`src/rtl/spi_reg_sequencer.sv`:
```
// Register-access front end: packs host read/write commands into one SPI
// frame, sequences chip select, and returns one {err, rw, rdata} reply.
// Ports: CLK, nRST (sync, active-low)
//   cmd_enq_*  host command in, {rw, addr, wdata}
//   spi_req_*  frame to the shift engine; spi_rsp_* frame back from it
//   rsp_enq_*  reply to host {err, rw, rdata}; cs_n chip select; busy.
module spi_reg_sequencer #(
  parameter int WIDTH    = 26,
  parameter int ADDR_W   = 7,
  parameter int DATA_W   = 16,
  parameter int CS_SETUP = 1,
  parameter int CS_GAP   = 2,
  parameter int TIMEOUT  = 64
) (
  input  logic                    CLK,
  input  logic                    nRST,
  input  logic                    cmd_enq_ena,
  output logic                    cmd_enq_rdy,
  input  logic [ADDR_W+DATA_W:0]  cmd_enq_v,
  output logic                    spi_req_ena,
  input  logic                    spi_req_rdy,
  output logic [WIDTH-1:0]        spi_req_v,
  input  logic                    spi_rsp_ena,
  output logic                    spi_rsp_rdy,
  input  logic [WIDTH-1:0]        spi_rsp_v,
  output logic                    rsp_enq_ena,
  input  logic                    rsp_enq_rdy,
  output logic [DATA_W+1:0]       rsp_enq_v,
  output logic                    cs_n,
  output logic                    busy
);

  localparam int CMD_W = 1 + ADDR_W + DATA_W;
  localparam int MAXC0 = (CS_SETUP > CS_GAP) ? CS_SETUP : CS_GAP;
  localparam int MAXC  = (MAXC0 > TIMEOUT) ? MAXC0 : TIMEOUT;
  localparam int CNT_W = $clog2(MAXC + 1);

  generate
    if (WIDTH < CMD_W) begin : g_width_chk
      $error("spi_reg_sequencer: WIDTH too small for rw+addr+data");
    end
  endgenerate

  typedef enum logic [2:0] {
    S_IDLE,
    S_SETUP,
    S_SEND,
    S_WAIT,
    S_REPLY,
    S_GAP
  } state_t;

  state_t            state_q, state_d;
  logic [CNT_W-1:0]  cnt_q, cnt_d;
  logic [WIDTH-1:0]  frame_q, frame_d;
  logic [DATA_W+1:0] rsp_q, rsp_d;
  logic              rw_q, rw_d;
  logic              cs_n_q, cs_n_d;

  logic              cmd_rw;
  logic [DATA_W-1:0] cmd_wdata;
  logic [WIDTH-1:0]  frame_pk;
  logic [DATA_W-1:0] rx_data;
  logic              unused_rsp_bits;

  assign cmd_rw    = cmd_enq_v[CMD_W-1];
  // Reads never put write data on the wire.
  assign cmd_wdata = cmd_rw ? '0 : cmd_enq_v[DATA_W-1:0];
  assign rx_data   = spi_rsp_v[WIDTH-2-ADDR_W -: DATA_W];
  assign unused_rsp_bits = ^spi_rsp_v;

  // Frame is left-justified; any pad bits below the data stay zero.
  always_comb begin
    frame_pk = '0;
    frame_pk[WIDTH-1 -: CMD_W] =
      {cmd_rw, cmd_enq_v[CMD_W-2 -: ADDR_W], cmd_wdata};
  end

  always_comb begin
    state_d     = state_q;
    cnt_d       = cnt_q;
    frame_d     = frame_q;
    rsp_d       = rsp_q;
    rw_d        = rw_q;
    cmd_enq_rdy = 1'b0;
    spi_req_ena = 1'b0;
    rsp_enq_ena = 1'b0;
    spi_rsp_rdy = 1'b1;
    unique case (state_q)
      S_IDLE: begin
        cmd_enq_rdy = 1'b1;
        if (cmd_enq_ena) begin
          frame_d = frame_pk;
          rw_d    = cmd_rw;
          cnt_d   = CNT_W'(CS_SETUP - 1);
          state_d = S_SETUP;
        end
      end
      S_SETUP: begin
        if (cnt_q == '0) state_d = S_SEND;
        else             cnt_d   = cnt_q - 1'b1;
      end
      S_SEND: begin
        spi_req_ena = spi_req_rdy;
        if (spi_req_rdy) begin
          cnt_d   = '0;
          state_d = S_WAIT;
        end
      end
      S_WAIT: begin
        cnt_d = cnt_q + 1'b1;
        // A response in the expiry cycle takes priority over the error.
        if (spi_rsp_ena) begin
          rsp_d   = {1'b0, rw_q, rx_data};
          state_d = S_REPLY;
        end else if (cnt_q == CNT_W'(TIMEOUT - 1)) begin
          rsp_d   = {1'b1, rw_q, {DATA_W{1'b0}}};
          state_d = S_REPLY;
        end
      end
      S_REPLY: begin
        spi_rsp_rdy = 1'b0;
        rsp_enq_ena = rsp_enq_rdy;
        if (rsp_enq_rdy) begin
          cnt_d   = CNT_W'(CS_GAP - 1);
          state_d = S_GAP;
        end
      end
      S_GAP: begin
        if (cnt_q == '0) state_d = S_IDLE;
        else             cnt_d   = cnt_q - 1'b1;
      end
      default: state_d = S_IDLE;
    endcase
  end

  // cs_n is registered from the next state so it is low exactly in
  // SETUP, SEND and WAIT.
  assign cs_n_d = !(state_d == S_SETUP || state_d == S_SEND ||
                    state_d == S_WAIT);

  always_ff @(posedge CLK) begin
    if (!nRST) begin
      state_q <= S_IDLE;
      cnt_q   <= '0;
      frame_q <= '0;
      rsp_q   <= '0;
      rw_q    <= 1'b0;
      cs_n_q  <= 1'b1;
    end else begin
      state_q <= state_d;
      cnt_q   <= cnt_d;
      frame_q <= frame_d;
      rsp_q   <= rsp_d;
      rw_q    <= rw_d;
      cs_n_q  <= cs_n_d;
    end
  end

  assign spi_req_v = frame_q;
  assign rsp_enq_v = rsp_q;
  assign cs_n      = cs_n_q;
  assign busy      = (state_q != S_IDLE);

endmodule

```
`config.mk`:
```
export PLATFORM = asap7
export DESIGN_NAME = spi_reg_sequencer
export DESIGN_NICKNAME = d
export VERILOG_FILES = /design/src/rtl/spi_reg_sequencer.sv
export SDC_FILE = /design/constraint.sdc
export NUM_CORES = 1
export LEC_CHECK = 0
export BUFFER_PORTS_ARGS = -buffer_cell BUFx4_ASAP7_75t_R
export CORE_MARGIN = 2.5
export CORE_UTILIZATION = 35
export CORNER = TC
export CTS_CLUSTER_DIAMETER = 10
export DETAILED_ROUTE_END_ITERATION = 12
export PLACE_DENSITY_LB_ADDON = 0.3
export SLEW_MARGIN = 20
export SYNTH_ARGS = -nofsm -noshare
export SYNTH_HDL_FRONTEND = slang
export SYNTH_SLANG_ARGS = --single-unit
export TNS_END_PERCENT = 1
```
`constraint.sdc`:
```
# times in ps, capacitances in fF
create_clock -name CLK -period 620 [get_ports CLK]
set_input_delay 124 -clock CLK [delete_from_list [all_inputs] [get_ports CLK]]
set_output_delay 124 -clock CLK [all_outputs]
set_load 1 [all_outputs]
```
==> out/qor.yml, run 1 <==
status:
  outcome: "complete, no violations"
pwr:
  power_frac_seq_pct: 39.8
  switching_share_pct: 35.4
  power_mw: 0.377
  p_switching_mw: 0.134
  peakVddDrop_v: 0.00195
  p_comb_share_pct: 46.7
  leakagePower_nw: 49.6
  p_clk_share_pct: 13.5
  internal_power_mw: 0.244
  p_per_area_nw_per_um2: 7770
cts:
  hold_buffers: 0
  htree_levels: 2
  cts_sinks: 53
  clkTransAtPathRegs_ps: 48
  clock-root-buffer: "BUFx2"
  cts-resized-gates: 0
  cts_setup_buffers: 0
  clock_path_buffers: 2
  cts_buffers: 5
  clk_latency_ps: 59
  cts_tree: "built"
synthesis:
  synth_area_leaders: "DFFHQNx1 (40%), AND2x2 (8.4%), INVx1 (6.6%)"
  synth.top_cell.area_share_pct: 40.2
  synth_area_um2: 38.5
  async_reset_ff_share_pct: 0
  synthCells: 313
  synth_top_cell_by_area: "DFFHQNx1"
  synth_ff_type: "DFFHQNx1"
  ys_top_cells_by_count: "INVx1 (58), DFFHQNx1 (53), AND2x2 (37)"
  synthMostInstantiatedCell: "INVx1"
  ys_seq_area_share_pct: 40.2
  ys_types: 38
  postSynthAreaPerCell_um2: 0.123
  ys_warn_count: 1
  synth_seq_cells: 53
global_route:
  grt_usage_pct: 4.43
  grt_max_degree: 53
  first_global_vias: 2584
  grt_pass1_wl_mm: 1.38
  overflow: 0
floorplanning:
  fp.dieW_um: 15.5
  initial_core_util_pct: 36.0
  coreArea_um2: 107
  row_count: 38
  dieHeight_um: 15.5
  die-area_um2: 240
  pin_count: 106
place:
  place_congestion: 0.555
  port_buffers: 93
  placedInstanceArea_um2: 47.8
  dpl.cell_count: 457
  dp_hpwl_um: 699
min_path:
  min_path_cells: 2
  min_path_type: "reg2reg"
sta:
  drv_slew: 0
  period_minus_slack_ps: 467
  whs_ps: 68.4
  setup_tns_ps: 0
  setup_viol_count_final: 0
  timing.final.hold_violations: 0
  finalClockSkew_ps: 6.50
  tightest_slew_ps: 196
  slew_headroom_pct: 38.9
  fmax_mhz: 2140
  rsz0062_at_grt: "no"
  post-route-period-util_pct: 75.3
finish:
  finalNonFillerCells: 465
  nFillCells: 574
  area_growth_pct: 26.2
  nNetsFinal: 445
  drive_gt1_share_pct: 49.6
  fin_area_um2: 48.6
  diodes: 0
setup_path:
  reg2regPathDepth: 9
  critical_path_class: "reg2reg"
  critPathArrivalTime_ps: 515
  critPathLaunchType: "flip-flop"
  reg2reg_slack_ps: 153
  crit_required_ps: 668
  critPathMaxFanout: 20
  end_kind: "flip-flop"
detailed_routing:
  antenna_left: 0
  wire_per_inst_um: 1.97
  vias: 2826
  drc: 0
  drt-total-wl_um: 915
  first_pass_iters: 4
  drtIter0Drc: 146
  viasPerCell: 6.08
run:
  drv_cap: 0
## power by group through the flow
stage | logic, mW | registers (mW) | clock network [mW]
global placement | 0.176 | 0.155 | 0
detailed placement | 0.178 | 0.155 | 0
CTS | 0.178 | 0.150 | 0.0521
floorplan | 0.156 | 0.146 | 0
global route | 0.185 | 0.152 | 0.0542
finish | 0.176 | 0.150 | 0.0510
## area by class of cell
class,instances,area (um^2),share of cell area (%)
flip-flops and latches,53,15.5,31.8
well taps,76,2.22,4.56
repair buffers,93,9.49,19.5
multi-input cells,173,17.8,36.8
tie cells,2,0.0875,0.180
clock inverters,1,0.117,0.240
inverters,60,2.70,5.56
clock buffers,7,0.642,1.32
## sequential cells by signal, indices dropped and copies added (netlist names)
name and count:
state_q 3, spi_req_v 23, rw_q 1, cnt_q 7
rsp_enq_v 18, cs_n 1
## worst max-delay path, stage by stage (launching register included)
cell and delay (ps):
DFFHQNx1 114, NOR2x1 45, NAND2x1 38, INVx1 65
FAx1 67, INVx1 27, AND3x1 23, AO22x1 30
OAI22x1 15, OA21x2 30
## kinds of logic after synthesis
kind of cell    Yosys count  share of synthesized area (%)
simple gates            103                           24.6
buf+inv                  86                           13.3
compound gates           68                           20.9
flops                    53                           40.2
xor+xnor                  1                          0.417
fa+ha+maj                 1                          0.531
other cells               1                          0.114
## layer usage
layer	global-route usage [%]	vias up	wire (um)	part of all wire [%]
M5	1.30	0	37	4.0
M6	0	0	0	0
M1	-	1178	-	-
M4	5.33	40	194	21
M7	0	-	0	0
M3	6.79	174	339	37
M2	8.83	1434	344	38
## final timing paths
kind | endpoint | from
max | cnt_q[4] | state_q[0]
min | rsp_enq_v[17] | rsp_enq_v[17]
max reg2reg | cnt_q[4] | state_q[0]
min reg2reg | rsp_enq_v[17] | rsp_enq_v[17]
## cells in the final DEF (no fill, tap or decap), types with 2 or more instances in the layout
| cell type | count |
|---|---|
| AND2x2 | 37 |
| AND3x1 | 26 |
| AND4x1 | 2 |
| AND4x2 | 3 |
| AND5x1 | 2 |
| AO21x1 | 3 |
| AO32x1 | 18 |
| AO33x2 | 2 |
| AOI211x1 | 2 |
| AOI21x1 | 2 |
| BUFx2 | 6 |
| BUFx4 | 93 |
| DFFHQNx1 | 53 |
| INVx1 | 58 |
| NAND2x1 | 5 |
| NOR2x1 | 6 |
| OA211x2 | 10 |
| OA21x2 | 21 |
| OAI21x1 | 4 |
| OAI22x1 | 2 |
| OR2x2 | 11 |
| OR3x1 | 5 |
| TIELOx1 | 2 |
## stage by stage
step	setup slack (ps)	util (%)
3_5_place_dp	154	44.7
3_3_place_gp	160	44.7
6_report	153	45.4
5_1_grt	128	45.4
4_1_cts	149	45.4
2_1_floorplan	254	-
Power figures use the tool's default switching activity.
==> run 2, diff against run 1 <==
==> constraint.sdc (replaced) <==
# times in ps, capacitances in fF
create_clock -name CLK -period 410 [get_ports CLK]
set_input_delay 82 -clock CLK [delete_from_list [all_inputs] [get_ports CLK]]
set_output_delay 82 -clock CLK [all_outputs]
set_load 1 [all_outputs]
==> out/qor.yml, run 2 (synthesis results as in run 1) <==
status:
  outcome: "complete, no violations"
pwr:
  leakagePower_nw: 51.1
  p_per_area_nw_per_um2: 12400
  peakVddDrop_v: 0.00407
  power_mw: 0.615
min_path:
  min_path_type: "in2reg"
sta:
  drv_slew: 0
  tightest_slew_ps: 153
  fmax_mhz: 2840
  slew_headroom_pct: 52.1
  timing.final.hold_violations: 0
  post-route-period-util_pct: 86.0
  setup_tns_ps: 0
  period_minus_slack_ps: 353
  layout_setup_ws_ps: 57.4
  rsz0062_at_grt: "no"
  finalClockSkew_ps: 7.23
  setup_viol_count_final: 0
cts:
  cts-resized-gates: 0
  cts_sinks: 53
  clk_latency_ps: 62
  clock_path_buffers: 2
  cts_buffers: 5
  hold_buffers: 0
  htree_levels: 2
  cts_setup_buffers: 0
  clkTransAtPathRegs_ps: 55
  cts_tree: "built"
  clock-root-buffer: "BUFx2"
detailed_routing:
  viasPerCell: 6.04
  drtIter0Drc: 135
  wire_per_inst_um: 1.95
  drt-total-wl_um: 912
  antenna_left: 0
  drc: 0
  first_pass_iters: 4
  vias: 2828
setup_path:
  timing.rr.end: "cnt_q[4]"
  critical_path_class: "reg2reg"
  crit_required_ps: 466
  end_kind: "flip-flop"
  rr_startpoint: "state_q[1]"
  cp-startpoint: "state_q[1]"
  critPathLaunchType: "flip-flop"
  reg2regPathDepth: 9
  critPathArrivalTime_ps: 409
  cp-endpoint: "cnt_q[4]"
  reg2reg_slack_ps: 57
  critPathMaxFanout: 8
finish:
  nFillCells: 581
  seq_area_um2: 15.5
  fin_area_um2: 49.6
  drive_gt1_share_pct: 50.0
  finalNonFillerCells: 468
  area_growth_pct: 29.1
  nNetsFinal: 448
  multiInputGateArea_um2: 17.8
  final_common_cell: "BUFx4"
  diodes: 0
  final_cell_mix: "BUFx4 (93), INVx1 (58), DFFHQNx1 (53)"
  largest_register_ffs: 23
floorplanning:
  fp.dieW_um: 15.5
  die-area_um2: 240
  initial_core_util_pct: 36.0
  pin_count: 106
  dieHeight_um: 15.5
  row_count: 38
  coreArea_um2: 107
global_route:
  first_global_vias: 2652
  overflow: 0
  grt_pass1_wl_mm: 1.38
  grt_max_degree: 53
  grt_usage_pct: 4.42
place:
  placedInstanceArea_um2: 48.1
  dp_hpwl_um: 698
  dp_slack_ps: 61.2
  place_congestion: 0.552
  dpl.cell_count: 460
  port_buffers: 93
run:
  drv_cap: 0
==> run 2: cell types whose count changed in the layout (fill, tap and decap cells not counted) <==
cell | before | now
BUFx10 | 1 | 0
BUFx2 | 6 | 5
BUFx24 | 0 | 2
BUFx3 | 0 | 3
CKINVDCx6p67 | 0 | 1
INVx6 | 1 | 0
==> run 2: power breakdown <==
| group | switching, mW | internal [mW] |
|---|---|---|
| clock | 0.0550 | 0.0633 |
| sequential | 0.0225 | 0.198 |
| combinational | 0.130 | 0.145 |
| total | 0.208 | 0.407 |
==> run 2: worst min-delay path by stage <==
stage	from	end	slack [ps]	cells after the start
floorplan	rsp_enq_v[17]	rsp_enq_v[17]	67	2
global placement	rsp_enq_v[17]	rsp_enq_v[17]	69	2
detailed placement	rsp_enq_v[17]	rsp_enq_v[17]	71	2
CTS	cmd_enq_v[0]	spi_req_v[2]	54	3
global route	spi_rsp_v[9]	rsp_enq_v[7]	51	3
finish	cmd_enq_v[0]	spi_req_v[2]	57	3
==> run 2: layout make-up <==
cell class	count	area share [%]
clock buffer	7	2.50
clock inverter	1	0.705
inverter	60	5.43
tap	76	4.46
tie	2	0.176
sequential	53	31.1
timing repair buffer	96	19.6
multi-input combinational	173	35.9
==> run 2: critical path: stages, from the launching register on <==
cell      delay [ps]
DFFHQNx1          88
NOR2x1            31
NAND2x1           28
INVx1             27
FAx1              35
INVx1             26
AND3x1            26
AO22x1            27
AND4x2            36
OA21x2            21
==> run 2: per-stage QoR <==
step / hold slack [ps] / util (%)
4_1_cts: 54.2 / 46.4
3_5_place_dp: 71.3 / 44.9
5_1_grt: 50.7 / 46.4
2_1_floorplan: 66.6 / -
3_3_place_gp: 69.2 / 44.9
6_report: 56.5 / 46.4
==> run 2: routing by layer <==
metal	GRT usage, %	wire length (um)
M6	0	0
M7	0	0
M2	8.72	348
M5	1.54	46
M4	5.24	189
M3	6.70	328
==> run 3, diff against run 2 <==
--- a/config.mk
+++ b/config.mk
@@ -11,6 +11,7 @@
 export CORNER = TC
 export CTS_CLUSTER_DIAMETER = 10
 export DETAILED_ROUTE_END_ITERATION = 12
+export GPL_TIMING_DRIVEN = 0
 export PLACE_DENSITY_LB_ADDON = 0.3
 export SLEW_MARGIN = 20
 export SYNTH_ARGS = -nofsm -noshare
==> out/qor.yml, run 3 (synthesis results as in run 1) <==
status:
  outcome: "complete, no violations"
pwr:
  p_switching_mw: 0.213
  p_clk_share_pct: 13.0
  power_frac_seq_pct: 35.4
  power_mw: 0.605
  p_per_area_nw_per_um2: 11800
  peakVddDrop_v: 0.00326
  switching_share_pct: 35.1
  p_comb_share_pct: 51.7
  leakagePower_nw: 54.1
  internal_power_mw: 0.393
sta:
  rsz0062_at_grt: "no"
  timing.final.hold_violations: 0
  period_minus_slack_ps: 391
  setup_tns_ps: 0
  setup_viol_count_final: 0
  slew_headroom_pct: 76.9
  whs_ps: 56.0
  post-route-period-util_pct: 95.4
  fmax_mhz: 2560
  finalClockSkew_ps: 7.16
  layout_setup_ws_ps: 18.8
  drv_slew: 0
  tightest_slew_ps: 74.0
setup_path:
  reg2regPathDepth: 12
  reg2reg_slack_ps: 19
  cp-startpoint: "state_q[1]"
  end_kind: "flip-flop"
  critical_path_class: "reg2reg"
  critPathLaunchType: "flip-flop"
  timing.rr.end: "cnt_q[4]"
  critPathArrivalTime_ps: 445
  rr_startpoint: "state_q[1]"
  cp-endpoint: "cnt_q[4]"
  critPathMaxFanout: 10
  crit_required_ps: 464
place:
  placedInstanceArea_um2: 50.2
  dpl.cell_count: 483
  dp_hpwl_um: 776
  dp_slack_ps: 12.1
  place_congestion: 0.560
  port_buffers: 93
detailed_routing:
  drt-total-wl_um: 961
  viasPerCell: 5.99
  drtIter0Drc: 99
  vias: 2951
  drc: 0
  wire_per_inst_um: 1.95
  first_pass_iters: 4
  antenna_left: 0
global_route:
  grt_usage_pct: 4.71
  overflow: 0
  grt_pass1_wl_mm: 1.46
  grt.busiest_layer: "M2"
  m2_usage_pct: 9.55
  m3_usage_pct: 7.23
  use_m4_pct: 5.38
  first_global_vias: 2706
  grt_max_degree: 18
floorplanning:
  coreArea_um2: 107
  dieHeight_um: 15.5
  initial_core_util_pct: 36.0
  fp.dieW_um: 15.5
  die-area_um2: 240
  row_count: 38
  pin_count: 106
run:
  drv_cap: 0
finish:
  finalNonFillerCells: 493
  diodes: 0
  largest_register_ffs: 23
  drive_gt1_share_pct: 53.0
  fin_area_um2: 51.4
  final_common_cell: "BUFx4"
  fin_util_pct: 48.0
  area_growth_pct: 33.5
  nNetsFinal: 473
  nFillCells: 549
  final_cell_mix: "BUFx4 (93), INVx1 (58), DFFHQNx1 (53)"
cts:
  clkTransAtPathRegs_ps: 54
  htree_levels: 2
  cts_tree: "built"
  hold_buffers: 0
  clk_latency_ps: 61
  clock-root-buffer: "BUFx2"
  cts-resized-gates: 0
  clock_path_buffers: 2
  cts_buffers: 5
  cts_sinks: 53
min_path:
  min_path_type: "in2reg"
## run 3: cell count changes in the layout (fill, tap and decap cells not counted), sizes merged
cell	delta
BUF	+24
INV	+1
## run 3: routing by layer
metal / part of all wire (%) / routed length, um
M2: 38 / 368
M3: 37 / 357
M4: 20 / 193
M5: 4.2 / 40
M6: 0 / 0
M7: 0 / 0
## run 3: power by group through the flow
stage | registers, mW | logic, mW | clock network (mW)
global placement | 0.222 | 0.308 | 0
CTS | 0.214 | 0.311 | 0.0801
detailed placement | 0.222 | 0.309 | 0
finish | 0.214 | 0.313 | 0.0784
global route | 0.216 | 0.328 | 0.0835
floorplan | 0.220 | 0.236 | 0
## run 3: layout make-up
cell class              count  area, um^2  share of cell area, %
tie cells                   2      0.0875                  0.170
clock inverters             2       0.394                  0.767
flip-flops and latches     53        15.5                   30.1
inverters                  60        2.70                   5.25
well taps                  76        2.22                   4.32
plain buffers              26        2.42                   4.71
repair buffers             95        9.67                   18.8
clock buffers               6       0.569                   1.11
multi-input cells         173        17.8                   34.8
## run 3: worst max-delay path, cell delays in order, from the launching register on
cell and delay, ps:
DFFHQNx1 62, BUFx6f 25, NOR2x1 19, NAND2x1 27, INVx1 21, BUFx2 33, BUFx3 32, FAx1 29
INVx1 25, AND3x1 26, AO22x1 27, AND4x2 36, OA21x2 21
## run 3: what timing repair did
item	4_1_cts	5_1_grt
endpoints found under the hold margin	0	0
setup buffers	0	2
setup endpoints to repair	0	1
## run 3: worst min path at each step
stage	startpoint	to	slack (ps)	depth (start not counted)
2_1_floorplan	rsp_enq_v[17]	rsp_enq_v[17]	67	2
3_3_place_gp	rsp_enq_v[17]	rsp_enq_v[17]	69	2
3_5_place_dp	rsp_enq_v[17]	rsp_enq_v[17]	70	2
4_1_cts	nRST	state_q[2]	55	3
5_1_grt	cmd_enq_v[7]	spi_req_v[9]	52	3
6_report	nRST	state_q[2]	56	3
